**src/rtl/clock_key_ctrl.sv**
```systemverilog
// clock_key_ctrl: key sync/debounce, SET/RUN mode FSM, inc strobes, 1 Hz tick.
// Optional auto-repeat on adjust keys [2:0] in SET: define KEY_REPEAT_EN.
module clock_key_ctrl #(
  parameter int DEB_CYCLES = 1_000_000,
  parameter int TICK_DIV   = 50_000_000,
  parameter int REP_DELAY  = 25_000_000,
  parameter int REP_PERIOD = 5_000_000
) (
  input  logic       clk,
  input  logic       rst,
  input  logic [3:0] key_n,
  output logic       run,
  output logic       sec_tick,
  output logic       inc_sec,
  output logic       inc_min,
  output logic       inc_hour
);

  localparam int DW = (DEB_CYCLES > 1) ? $clog2(DEB_CYCLES) : 1;
  localparam int PW = (TICK_DIV > 1) ? $clog2(TICK_DIV) : 1;
  localparam logic [DW-1:0] DEB_MAX = DW'(DEB_CYCLES - 1);
  localparam logic [PW-1:0] PRE_MAX = PW'(TICK_DIV - 1);

  typedef enum logic {
    S_SET = 1'b0,
    S_RUN = 1'b1
  } state_t;

  state_t        r_state;
  state_t        w_state_nxt;
  logic [3:0]    r_s1;
  logic [3:0]    r_s2;
  logic [3:0]    r_deb;
  logic [3:0]    r_press;
  logic [DW-1:0] r_cnt [4];
  logic [3:0]    w_fall;
  logic [PW-1:0] r_pre;
  logic          r_tick;
  logic [2:0]    r_inc;
  logic [2:0]    w_rep;

  assign run      = (r_state == S_RUN);
  assign sec_tick = r_tick;
  assign inc_sec  = r_inc[2];
  assign inc_min  = r_inc[1];
  assign inc_hour = r_inc[0];

  // two-flop synchroniser, idles at released level
  always_ff @(posedge clk or negedge rst) begin
    if (!rst) begin
      r_s1 <= '1;
      r_s2 <= '1;
    end else begin
      r_s1 <= key_n;
      r_s2 <= r_s1;
    end
  end

  // debounced level about to fall: accepted press this edge
  always_comb begin
    w_fall = '0;
    for (int i = 0; i < 4; i++) begin
      w_fall[i] = (r_s2[i] != r_deb[i]) &&
                  (r_cnt[i] == DEB_MAX) &&
                  !r_s2[i];
    end
  end

  // per-key stability counters and press pulses
  always_ff @(posedge clk or negedge rst) begin
    if (!rst) begin
      r_deb   <= '1;
      r_press <= '0;
      for (int i = 0; i < 4; i++) r_cnt[i] <= '0;
    end else begin
      r_press <= w_fall;
      for (int i = 0; i < 4; i++) begin
        if (r_s2[i] == r_deb[i]) begin
          r_cnt[i] <= '0;
        end else if (r_cnt[i] == DEB_MAX) begin
          r_deb[i] <= r_s2[i];
          r_cnt[i] <= '0;
        end else begin
          r_cnt[i] <= r_cnt[i] + 1'b1;
        end
      end
    end
  end

  // mode state register
  always_ff @(posedge clk or negedge rst) begin
    if (!rst) r_state <= S_SET;
    else      r_state <= w_state_nxt;
  end

  // mode key toggles SET/RUN
  always_comb begin
    w_state_nxt = r_state;
    unique case (r_state)
      S_SET: if (r_press[3]) w_state_nxt = S_RUN;
      S_RUN: if (r_press[3]) w_state_nxt = S_SET;
    endcase
  end

`ifdef KEY_REPEAT_EN
  localparam int RW = (REP_DELAY > 1) ? $clog2(REP_DELAY) : 1;
  localparam logic [RW-1:0] REP_LAST = RW'(REP_DELAY - 1);
  localparam logic [RW-1:0] REP_LOAD = RW'(REP_DELAY - REP_PERIOD);

  logic [RW-1:0] r_rtm [3];
  logic [2:0]    r_arm;
  logic [2:0]    r_rep;

  // hold timers: first repeat after REP_DELAY, then every REP_PERIOD
  always_ff @(posedge clk or negedge rst) begin
    if (!rst) begin
      r_arm <= '0;
      r_rep <= '0;
      for (int i = 0; i < 3; i++) r_rtm[i] <= '0;
    end else begin
      for (int i = 0; i < 3; i++) begin
        r_rep[i] <= 1'b0;
        if (w_fall[i] && !run) begin
          r_arm[i] <= 1'b1;
          r_rtm[i] <= '0;
        end else if (r_deb[i] || run || r_press[3]) begin
          r_arm[i] <= 1'b0;
        end else if (r_arm[i]) begin
          if (r_rtm[i] == REP_LAST) begin
            r_rep[i] <= 1'b1;
            r_rtm[i] <= REP_LOAD;
          end else begin
            r_rtm[i] <= r_rtm[i] + 1'b1;
          end
        end
      end
    end
  end

  assign w_rep = r_rep;
`else
  assign w_rep = '0;
`endif

  // adjust strobes only in SET, never alongside a mode change
  always_ff @(posedge clk or negedge rst) begin
    if (!rst) r_inc <= '0;
    else      r_inc <= (r_press[2:0] | w_rep) &
                       {3{!run && !r_press[3]}};
  end

  // seconds prescaler, cleared outside RUN and on leaving RUN
  always_ff @(posedge clk or negedge rst) begin
    if (!rst) begin
      r_pre  <= '0;
      r_tick <= 1'b0;
    end else begin
      r_tick <= run && !r_press[3] && (r_pre == PRE_MAX);
      if (!run || r_press[3] || (r_pre == PRE_MAX))
        r_pre <= '0;
      else
        r_pre <= r_pre + 1'b1;
    end
  end

endmodule
```
**config.mk**
```make
export PLATFORM = ihp-sg13g2
export DESIGN_NAME = clock_key_ctrl
export DESIGN_NICKNAME = d
export VERILOG_FILES = /design/src/rtl/clock_key_ctrl.sv
export SDC_FILE = /design/constraint.sdc
export NUM_CORES = 1
export LEC_CHECK = 0
export BUFFER_PORTS_ARGS = -buffer_cell sg13g2_buf_4
export CAP_MARGIN = 0
export CORE_MARGIN = 35
export CORE_UTILIZATION = 35
export CTS_CLUSTER_SIZE = 4
export DETAILED_ROUTE_END_ITERATION = 10
export MAX_ROUTING_LAYER = Metal4
export PLACE_DENSITY = 0.5
export REMOVE_ABC_BUFFERS = 1
export SYNTH_ARGS = -nofsm -noshare
export SYNTH_HDL_FRONTEND = slang
export SYNTH_SLANG_ARGS = --single-unit
```
**constraint.sdc**
```tcl
create_clock -name clk -period 1.43 [get_ports clk]
set_input_delay 0.286 -clock clk [delete_from_list [all_inputs] [get_ports clk]]
set_output_delay 0.286 -clock clk [all_outputs]
set_load 0.05 [all_outputs]
```
==> Word-level counts from Yosys, hierarchy flattened <==
Cells that the tools add are included.
{ "word_totals": {"out_inout_bits": 5, "word_cells": 74, "inputBits": 6, "regBits": 127} }
{ "classes": {"mux": 12, "bitwise": 6, "n_addsub": 5, "eq_ne": 13, "n_reduce_logical": 23} }
{ "op_table": {"columns": ["op", "count"], "rows": [
  ["20-bit 2-to-1 mux", 8],
  ["20-bit by 1-bit adder with 20-bit output, second input constant", 4],
  ["20-bit equality test, second input constant", 4],
  ["26-bit by 1-bit adder with 26-bit output, second input constant", 1],
  ["26-bit equality test, second input constant", 1],
  ["26-bit 2-to-1 mux", 1],
  ["1-bit logical AND", 11],
  ["2-bit AND reduction", 4],
  ["1-bit zero test", 6],
  ["1-bit inverter", 5],
  ["1-bit equality test", 4],
  ["1-bit != test", 4],
  ["3-bit AND", 1],
  ["1-bit logical OR", 2],
  ["1-bit 2-to-1 mux", 2],
  ["1-bit one-hot mux with 2 select lines", 1]
]} }

==> Logic depth before layout (Yosys ltp) <==
Gate-level depths: netlist of run 1.
{ "depth": {"ltp_word": 4, "ltp_mapped": 8, "mapped_depth_nobuf": 4} }

==> Worst setup path before layout of run 1 <==
OpenSTA, ideal clock, no wires.
{ "synth_path": {"kind": "register to register", "start": "register r_cnt[60] (netlist name)", "end": "register r_deb[0]", "setup_ns": 0.122, "setup_slack_ns": 0.174, "t_required_ns": 1.308, "synth_period_minus_slack_ns": 1.256, "arrival_time_ns": 1.135, "path_stages_with_launch": 7, "cell_sequence": "dfrbpq_1 > buf_8 > and4_1 > buf_8 > nand3_1 > nor4_2 > mux2_1"} }
{ "synth_via": {"elab_chain_len": 2} }
{ "synth_lines": {"columns": ["element", "line", "source"], "rows": [
  ["start: declaration", "35", "logic [DW-1:0] r_cnt [4];"],
  ["start signal: indexed assignment", "84", "r_cnt[i] <= r_cnt[i] + 1'b1;"],
  ["20-bit equality test", "80", "end else if (r_cnt[i] == DEB_MAX) begin"],
  ["2-bit AND reduction (no source line)", null, null],
  ["end signal: indexed assignment", "81", "r_deb[i] <= r_s2[i];"],
  ["end: declaration", "33", "logic [3:0] r_deb;"]
]} }
No other way between the ends.
A chain may end at the register's enable or synchronous reset.

==> Worst setup path after layout of run 1 <==
{ "layout_path": {"start": "register r_cnt[40] (netlist name)", "end": "register r_cnt[58] (netlist name)"} }
{ "layout_via": {"elab_chain_len": 3} }
{ "layout_lines": {"columns": ["element", "line", "source"], "rows": [
  ["20-bit by 1-bit adder with 20-bit output / 20-bit equality test (equally long branches)", "84, 80", null],
  ["20-bit 2-to-1 mux (*)", "80", null],
  ["20-bit 2-to-1 mux (*)", "78", "if (r_s2[i] == r_deb[i]) begin"]
]} }
Mark *: on every way between the ends. The rest lies on a longest branch, timed or not.

==> impl_metrics.toml, run 1 <==
[synth]
yosysTopAreaCellShare_pct = 53.12
synthSimpleGateAreaFrac_pct = 25.58
syn_inst = 656
synth_xor_area_share_pct = 7.064
synthTopCellsByArea = "dfrbpq_1, xnor2_1, or3_1"
syn-cell-area_sq_um = 11710
synth_area_leader_cell = "dfrbpq_1"
synth-seq-cells = 127
ys_types = 27
yosysSeqAreaShare_pct = 53.12
avgSynthCellArea_sq_um = 17.85
yosys_warnings = 1
synth_mux_area_share_pct = 2.014
synth_compound_area_share_pct = 6.832
synth_comb_area_leader = "simple AND/OR/NAND/NOR gates"

[clock_tree]
clock_latency_ns = 0.37
cts_tree = "built"
numCtsBuffers = 49
cts_root_buf = "buf_8"
htree_num_levels = 5
clockBufferDepth = 3
clock_sinks = 127
clkTransAtPathRegs_ns = 0.02

[worst_setup_path]
cp_max_fo = 6
startpoint_type = "flip-flop"
cp.arrival_ns = 1.54
crit_path_end_kind = "flip-flop"
path_class = "flip-flop to flip-flop"
crit_required_ns = 1.65

[routing]
ant_nets = 0
wl_per_cell_um = 24.71
dr.pass1.iters = 4
dr.max_layer_used = "Metal4"
vias = 4894
drc = 0
wl_metal2_um = 9994
wl_metal4_um = 244
wl_metal3_um = 8048
drt-vias-per-instance = 6.614
drt_iter0_drc = 237
wirelength_um = 18290

[worst_hold_path]
hold_class = "primary input to flip-flop"

[timing]
holdWs_ns = 0.03746
grt_setup_unrepaired = "no"
finClkSkew_ns = 0.005374
post-route-period-util_pct = 92.14
relSlewSlack_pct = 85.29
setup-violations-final = 0
finalHoldViolations = 0
drv_fanout = 1
maxSlewViolCount = 0
timing.final.ws_setup_ns = 0.1124
tightest_slew_ns = 0.3687
post-route-min-period_ns = 1.318
max_clock_freq_mhz = 759.0

[cells_and_area]
syn_to_final_growth_pct = 15.04
drive_above_1_share_pct = 9.459
post-route-util_pct = 41.47
nets = 747
n_antenna_cell = 0
stdcell_count = 740

[die]
die_y_um = 252.9
coreArea_sq_um = 32490
rows = 47
die_w_um = 252.9
die-area_sq_um = 63970
io_pins = 11
initial_core_util_pct = 36.05
taps = 0

[global_routing]
globalRoute.totalOverflow = 0
antenna_found_initial = 0
grt_pass1_wl_um = 30760
grt_pass1_vias = 5173
grt_use_total_pct = 5.367
grt_max_degree = 17

[outcome]
status = "finished with violations"
violations = "max-fanout violations"

[flow_run]
drv_cap = 0

[placed_design]
preCtsSetupSlack_ns = 0.06114
dp_cells = 689
place.gp.congestion = 0.5715
dp_hpwl_um = 13030
numPortBuffers = 10

[power]
power_mw = 9.603
power.leakage_nw = 1259
p_per_area_nw_per_um2 = 712.7
peakVddDrop_mv = 8.938
[cells in the mapped netlist]
| cell type | count |
|---|---|
| a21oi_1 | 22 |
| a221oi_1 | 17 |
| and2_1 | 16 |
| and3_1 | 12 |
| and4_1 | 13 |
| buf_1 | 38 |
| buf_2 | 9 |
| buf_8 | 4 |
| dfrbpq_1 | 127 |
| inv_1 | 33 |
| mux2_1 | 13 |
| nand2_1 | 29 |
| nand2b_1 | 5 |
| nand3_1 | 26 |
| nand3b_1 | 4 |
| nand4_1 | 34 |
| nor2_1 | 50 |
| nor2b_1 | 3 |
| nor3_1 | 34 |
| nor4_1 | 21 |
| nor4_2 | 4 |
| o21ai_1 | 39 |
| or2_1 | 4 |
| or3_1 | 35 |
| or4_1 | 7 |
| xnor2_1 | 33 |
| xor2_1 | 24 |
[path summary, 6_finish.rpt]
check                                          from              endpoint  slack, ns  cells after the start
worst max register to register  r_cnt[40]$_DFF_PN0_   r_cnt[58]$_DFF_PN0_       0.11                      4
max in group asynchronous                       rst   r_pre[14]$_DFF_PN0_       0.85                      3
worst max-delay path            r_cnt[40]$_DFF_PN0_   r_cnt[58]$_DFF_PN0_       0.11                      4
worst min register to register    r_s1[0]$_DFF_PN1_     r_s2[0]$_DFF_PN1_       0.19                      0
min in group asynchronous                       rst  r_press[3]$_DFF_PN0_       0.25                      2
worst min-delay path                       key_n[0]     r_s1[0]$_DFF_PN1_       0.04                      2
[routing by layer]
metal	global-route usage [%]	up-vias
Metal5	-	-
Metal4	0.03958	0
Metal3	6.313	68
Metal2	9.507	2222
Metal1	-	2604
[area by class of cell]
type                       instances  area (sq um)
fill                            1966         19020
sequential                       127          6222
multi-input combinational        445          4863
clock buffer                      49          1504
timing repair buffer              85         700.4
inverter                          33         179.6
clock inverter                     1         5.443
[cell families after synthesis]
logic type / after synthesis
AO/OA/AOI/OAI: 78
buffers and inverters: 84
XOR/XNOR: 57
flip-flops: 127
AND/OR/NAND/NOR: 297
multiplexers: 13
[per-stage QoR]
step,instance area (sq um),setup TNS (ns)
3_5_place_dp,11950,0
5_1_grt,13470,0
2_1_floorplan,11260,-0.07910
4_1_cts,13460,0
6_report,13470,0
3_3_place_gp,11950,0
[report_power, final]
part	internal, mW	switching (mW)
Sequential	4.85	0.0243
Combinational	0.0396	0.0825
Clock	3.31	1.30
[flip-flops by register name, indices dropped and copies added, names as in the netlist]
signal and count:
r_pre 26, sec_tick 1, run 1, r_cnt 80, r_press 4, r_deb 4, r_inc 3, r_s1 4
r_s2 4
[placed cells by master (no fill, tap or decap), types with 17 or more instances in the layout]
cell / count
o21ai_1: 39
dfrbpq_1: 127
buf_1: 69
nand3_1: 26
a221oi_1: 17
xor2_1: 24
buf_8: 33
nor3_1: 34
inv_1: 34
xnor2_1: 33
or3_1: 35
nand2_1: 29
a21oi_1: 22
nand4_1: 34
nor2_1: 49
nor4_1: 21
[timing repair]
action / 4_1_cts / 5_1_grt
setup endpoints to repair: 0 / 11
setup buffers: 0 / 1
hold buffers: 0 / 0
endpoints found under the hold margin: 0 / 0
resized for setup: 0 / 1
[critical path, cell delays in order (launching register included)]
cell and delay, ns:
dfrbpq_1 0.23, nand4_1 0.25, nor4_2 0.34, mux2_1 0.23
nor4_1 0.13
No activity file was read; power rests on OpenSTA's default activity.
==> run 2, diff against run 1 <==
==> constraint.sdc (replaced) <==
create_clock -name clk -period 1.6 [get_ports clk]
set_input_delay 0.32 -clock clk [delete_from_list [all_inputs] [get_ports clk]]
set_output_delay 0.32 -clock clk [all_outputs]
set_load 0.05 [all_outputs]
==> impl_metrics.toml, run 2 (synthesized netlist as in run 1, its figures left out) <==
[die]
die_y_um = 252.9
rows = 47
io_pins = 11
taps = 0
die_w_um = 252.9
coreArea_sq_um = 32490
initial_core_util_pct = 36.05
die-area_sq_um = 63970

[routing]
vias = 4846
wl_metal2_um = 9950
wirelength_um = 17930
wl_per_cell_um = 24.76
drc = 0
drt_iter0_drc = 255
ant_nets = 0
wl_metal4_um = 115
drt-vias-per-instance = 6.693
dr.pass1.iters = 4
wl_metal3_um = 7861

[global_routing]
antenna_found_initial = 0
globalRoute.totalOverflow = 0
grt_use_total_pct = 5.223
grt_pass1_wl_um = 30000
grt_pass1_vias = 5103
grt_max_degree = 17

[timing]
finalHoldViolations = 0
maxSlewViolCount = 0
grt_setup_unrepaired = "no"
relSlewSlack_pct = 85.00
finClkSkew_ns = 0.004469
max_clock_freq_mhz = 688.1
post-route-period-util_pct = 90.83
post-route-min-period_ns = 1.453
tightest_slew_ns = 0.3761
drv_fanout = 1
holdWs_ns = 0.07338
setup-violations-final = 0
setup-tns-final_ns = 0

[cells_and_area]
regMostFlops = "r_cnt"
drive_above_1_share_pct = 9.807
syn_to_final_growth_pct = 14.14
largest_reg_flops = 80
final_common_cell = "dfrbpq_1"
biggestRegsByFlops = "r_cnt x80, r_pre x26"
n_antenna_cell = 0
nets = 731
layout_common_cells = "dfrbpq_1, buf_1, nor2_1, o21ai_1, or3_1"

[placed_design]
dp_hpwl_um = 12430
numPortBuffers = 10
place.gp.congestion = 0.5714

[worst_setup_path]
path_class = "flip-flop to flip-flop"
cp.arrival_ns = 1.67
startpoint_type = "flip-flop"
critPathCapture = "r_pre[22]$_DFF_PN0_"
timing.rr.start = "r_pre[0]$_DFF_PN0_"
rrSetupSlack_ns = 0.15
path_cells = "and4_1 -> nand4_1 -> buf_4 -> or4_1 -> a221oi_1"
crit_required_ns = 1.82
crit_path_end_kind = "flip-flop"
cp_max_fo = 8
worst_r2r_endpoint = "r_pre[22]$_DFF_PN0_"
cpPeakStageDelay_ns = 0.30
reg2reg_depth = 5
critPathSlowestCell = "nand4_1"
crit_start = "r_pre[0]$_DFF_PN0_"

[outcome]
violations = "max-fanout violations"
status = "finished with violations"

[clock_tree]
cts_tree = "built"
cts_root_buf = "buf_8"
clkTransAtPathRegs_ns = 0.02
hold_buffers = 0
postCtsResizedCells = 0
numCtsBuffers = 49
clock_sinks = 127
clockBufferDepth = 3
htree_num_levels = 5
post-cts-setup-buffers = 0
clock_latency_ns = 0.37

[worst_hold_path]
hold_class = "primary input to flip-flop"

[power]
peakVddDrop_mv = 11.57
power.leakage_nw = 1269
p_per_area_nw_per_um2 = 643.3

[flow_run]
drv_cap = 0
## run 2: cell types whose count changed in the layout (fill, tap and decap cells not counted)
cell	previous run	this run
nor2_1	49	50
buf_4	10	12
nor2_2	1	0
buf_1	69	51
## run 2: power by group
group | switching, mW | internal (mW) | total [mW]
clock network | 1.18 | 2.96 | 4.14
registers | 0.0230 | 4.33 | 4.36
logic | 0.0721 | 0.0345 | 0.107
## run 2: area by class of cell
cell class | count | area [sq um]
Clock inverter | 1 | 5.443
Timing Repair Buffer | 69 | 598.8
Sequential cell | 127 | 6222
Multi-Input combinational cell | 445 | 4859
Clock buffer | 49 | 1504
Inverter | 33 | 179.6
Fill cell | 1954 | 19120
## run 2: per-layer routing
layer / global-route usage (%) / up-vias / share of wire [%]
Metal4: 0 / 0 / 0.64
Metal1: - / 2573 / -
Metal5: - / - / 0
Metal2: 9.375 / 2232 / 56
Metal3: 6.077 / 41 / 44
## run 2: worst min path at each step
stage	depth (start not counted)	startpoint	slack, ns	end
floorplan	0	r_s1[0]$_DFF_PN1_	0.18	r_s2[0]$_DFF_PN1_
global placement	0	r_s1[0]$_DFF_PN1_	0.19	r_s2[0]$_DFF_PN1_
detailed placement	0	r_s1[0]$_DFF_PN1_	0.19	r_s2[0]$_DFF_PN1_
CTS	2	key_n[3]	0.05	r_s1[3]$_DFF_PN1_
global route	2	key_n[3]	0.04	r_s1[3]$_DFF_PN1_
finish	2	key_n[0]	0.07	r_s1[0]$_DFF_PN1_
## run 2: metrics by stage
step           instance area, sq um  std cells  util [%]  setup slack, ns  power (mW)
3_5_place_dp                  11860        674     36.50           0.1804       4.497
3_3_place_gp                  11860        674     36.50           0.2175       4.493
6_report                      13370        724     41.15           0.1467       8.599
5_1_grt                       13370        724     41.15          0.04804       8.830
4_1_cts                       13370        724     41.15           0.1523       8.665
2_1_floorplan                 11260        605         -           0.1304       4.417
## run 2: critical path: cells and delay by family (launching register included)
| kind | cells | cell delay (ns) |
|---|---|---|
| compound gates | 1 | 0.15 |
| buf+inv | 1 | 0.18 |
| flops | 1 | 0.23 |
| simple gates | 3 | 0.75 |
==> run 3, diff against run 2 <==
--- a/config.mk
+++ b/config.mk
@@ -7,12 +7,13 @@
 export LEC_CHECK = 0
 export BUFFER_PORTS_ARGS = -buffer_cell sg13g2_buf_4
 export CAP_MARGIN = 0
-export CORE_MARGIN = 35
+export CELL_PAD_IN_SITES_DETAIL_PLACEMENT = 0
+export CELL_PAD_IN_SITES_GLOBAL_PLACEMENT = 1
 export CORE_UTILIZATION = 35
 export CTS_CLUSTER_SIZE = 4
 export DETAILED_ROUTE_END_ITERATION = 10
 export MAX_ROUTING_LAYER = Metal4
-export PLACE_DENSITY = 0.5
+export PLACE_DENSITY = 0.58
 export REMOVE_ABC_BUFFERS = 1
 export SYNTH_ARGS = -nofsm -noshare
 export SYNTH_HDL_FRONTEND = slang
==> impl_metrics.toml, run 3 (synthesized netlist as in run 1, its figures left out) <==
[die]
die_y_um = 217.9
die_w_um = 217.9
io_pins = 11
initial_core_util_pct = 35.39
coreArea_sq_um = 33090
die-area_sq_um = 47490
rows = 48
taps = 0

[clock_tree]
clock_sinks = 127
clkTransAtPathRegs_ns = 0.02
numCtsBuffers = 49
clock_latency_ns = 0.37
post-cts-setup-buffers = 0
htree_num_levels = 5
clockBufferDepth = 3
hold_buffers = 0
postCtsResizedCells = 0
cts_tree = "built"
cts_root_buf = "buf_8"

[worst_setup_path]
cp.arrival_ns = 1.66
crit_path_end_kind = "flip-flop"
timing.rr.start = "r_pre[0]$_DFF_PN0_"
startpoint_type = "flip-flop"
crit_required_ns = 1.83
cp_max_fo = 8
reg2reg_depth = 5
crit_start = "r_pre[0]$_DFF_PN0_"
path_class = "flip-flop to flip-flop"

[timing]
finalHoldViolations = 0
post-route-period-util_pct = 89.07
setup-violations-final = 0
setup-tns-final_ns = 0
max_clock_freq_mhz = 701.7
tightest_slew_ns = 0.3776
post-route-min-period_ns = 1.425
relSlewSlack_pct = 84.94
finClkSkew_ns = 0.01011
grt_setup_unrepaired = "no"
maxSlewViolCount = 0
timing.final.ws_setup_ns = 0.1748
drv_fanout = 1

[outcome]
status = "finished with violations"
violations = "max-fanout violations"

[cells_and_area]
drive_above_1_share_pct = 8.929
regMostFlops = "r_cnt"
n_antenna_cell = 0
fillers = 1989
post-route-cell-area_sq_um = 13400
layout_common_cells = "dfrbpq_1, buf_1, nor2_1, o21ai_1, or3_1"
biggestRegsByFlops = "r_cnt x80, r_pre x26"
largest_reg_flops = 80
syn_to_final_growth_pct = 14.38
final_common_cell = "dfrbpq_1"
nets = 735

[routing]
dr.pass1.iters = 4
drt_iter0_drc = 181
ant_nets = 0
wl_per_cell_um = 24.92
drc = 0
wirelength_um = 18140
drt-vias-per-instance = 6.793
vias = 4945

[global_routing]
grt_pass1_wl_um = 30440
globalRoute.totalOverflow = 0
grt_pass1_vias = 5068
antenna_found_initial = 0
grt_use_total_pct = 7.396
grt_max_degree = 17

[power]
clockPowerShare_pct = 48.0
p_sw_mw = 1.256
power_mw = 8.586
swShare_pct = 14.63
p_per_area_nw_per_um2 = 640.9
power.leakage_nw = 1307
intPower_mw = 7.328
peakVddDrop_mv = 6.165
seq_power_share_pct = 50.7
p_comb_share_pct = 1.3

[placed_design]
preCtsSetupSlack_ns = 0.1843
numPortBuffers = 10
dp_hpwl_um = 12880
place.gp.congestion = 0.5520
dpl_cell_area_sq_um = 11890

[worst_hold_path]
hold_class = "primary input to flip-flop"
hold_depth = 2
min_from = "key_n[1]"

[flow_run]
drv_cap = 0
[run 3: cell types whose count changed in the layout (fill, tap and decap cells not counted)]
cell,change
buf_1,+10
buf_4,-1
buf_2,-6
buf_8,+1
[run 3: worst max-delay path: stages (launching register included)]
cell      delay, ns
dfrbpq_1       0.23
and4_1         0.27
nand4_1        0.30
buf_1          0.21
or3_1          0.15
a221oi_1       0.12
[run 3: per-stage QoR]
stage / utilization [%] / cells / hold slack, ns
final: 40.48 / 728 / 0.07475
after CTS: 40.48 / 728 / 0.04251
after global routing: 40.48 / 728 / 0.04018
after detailed placement: 35.92 / 678 / 0.1878
after global placement: 35.92 / 678 / 0.1875
after floorplan: - / 605 / 0.1836
[run 3: cell type report]
type                       count  area (sq um)  area share [%]
sequential                   127          6222           46.44
multi-input combinational    445          4859           36.27
clock buffer                  49          1504           11.23
timing repair buffer          73         626.0           4.673
inverter                      33         179.6           1.341
clock inverter                 1         5.443         0.04063
[run 3: power by group through the flow]
stage                     sequential, mW  combinational, mW  clock [mW]
after floorplan                     4.38             0.0329           0
after global placement              4.38              0.111           0
after detailed placement            4.39              0.114           0
after CTS                           4.35              0.116        4.18
after global routing                4.36              0.126        4.35
final                               4.36              0.111        4.12
[run 3: final timing paths]
| path | endpoint | slack (ns) |
|---|---|---|
| max in group asynchronous | r_s1[3]$_DFF_PN1_ | 0.91 |
| hold reg to reg | r_s2[2]$_DFF_PN1_ | 0.19 |
| setup reg to reg | r_pre[13]$_DFF_PN0_ | 0.17 |
| hold / removal | r_s1[1]$_DFF_PN1_ | 0.07 |
| min in group asynchronous | r_pre[2]$_DFF_PN0_ | 0.26 |
| setup / recovery | r_pre[13]$_DFF_PN0_ | 0.17 |
[run 3: per-layer routing]
layer	GRT usage [%]	vias to the layer above	wire, um
Metal5	-	-	0
Metal4	0.02786	0	260
Metal3	8.418	73	7960
Metal2	13.44	2277	9924
Metal1	-	2595	-
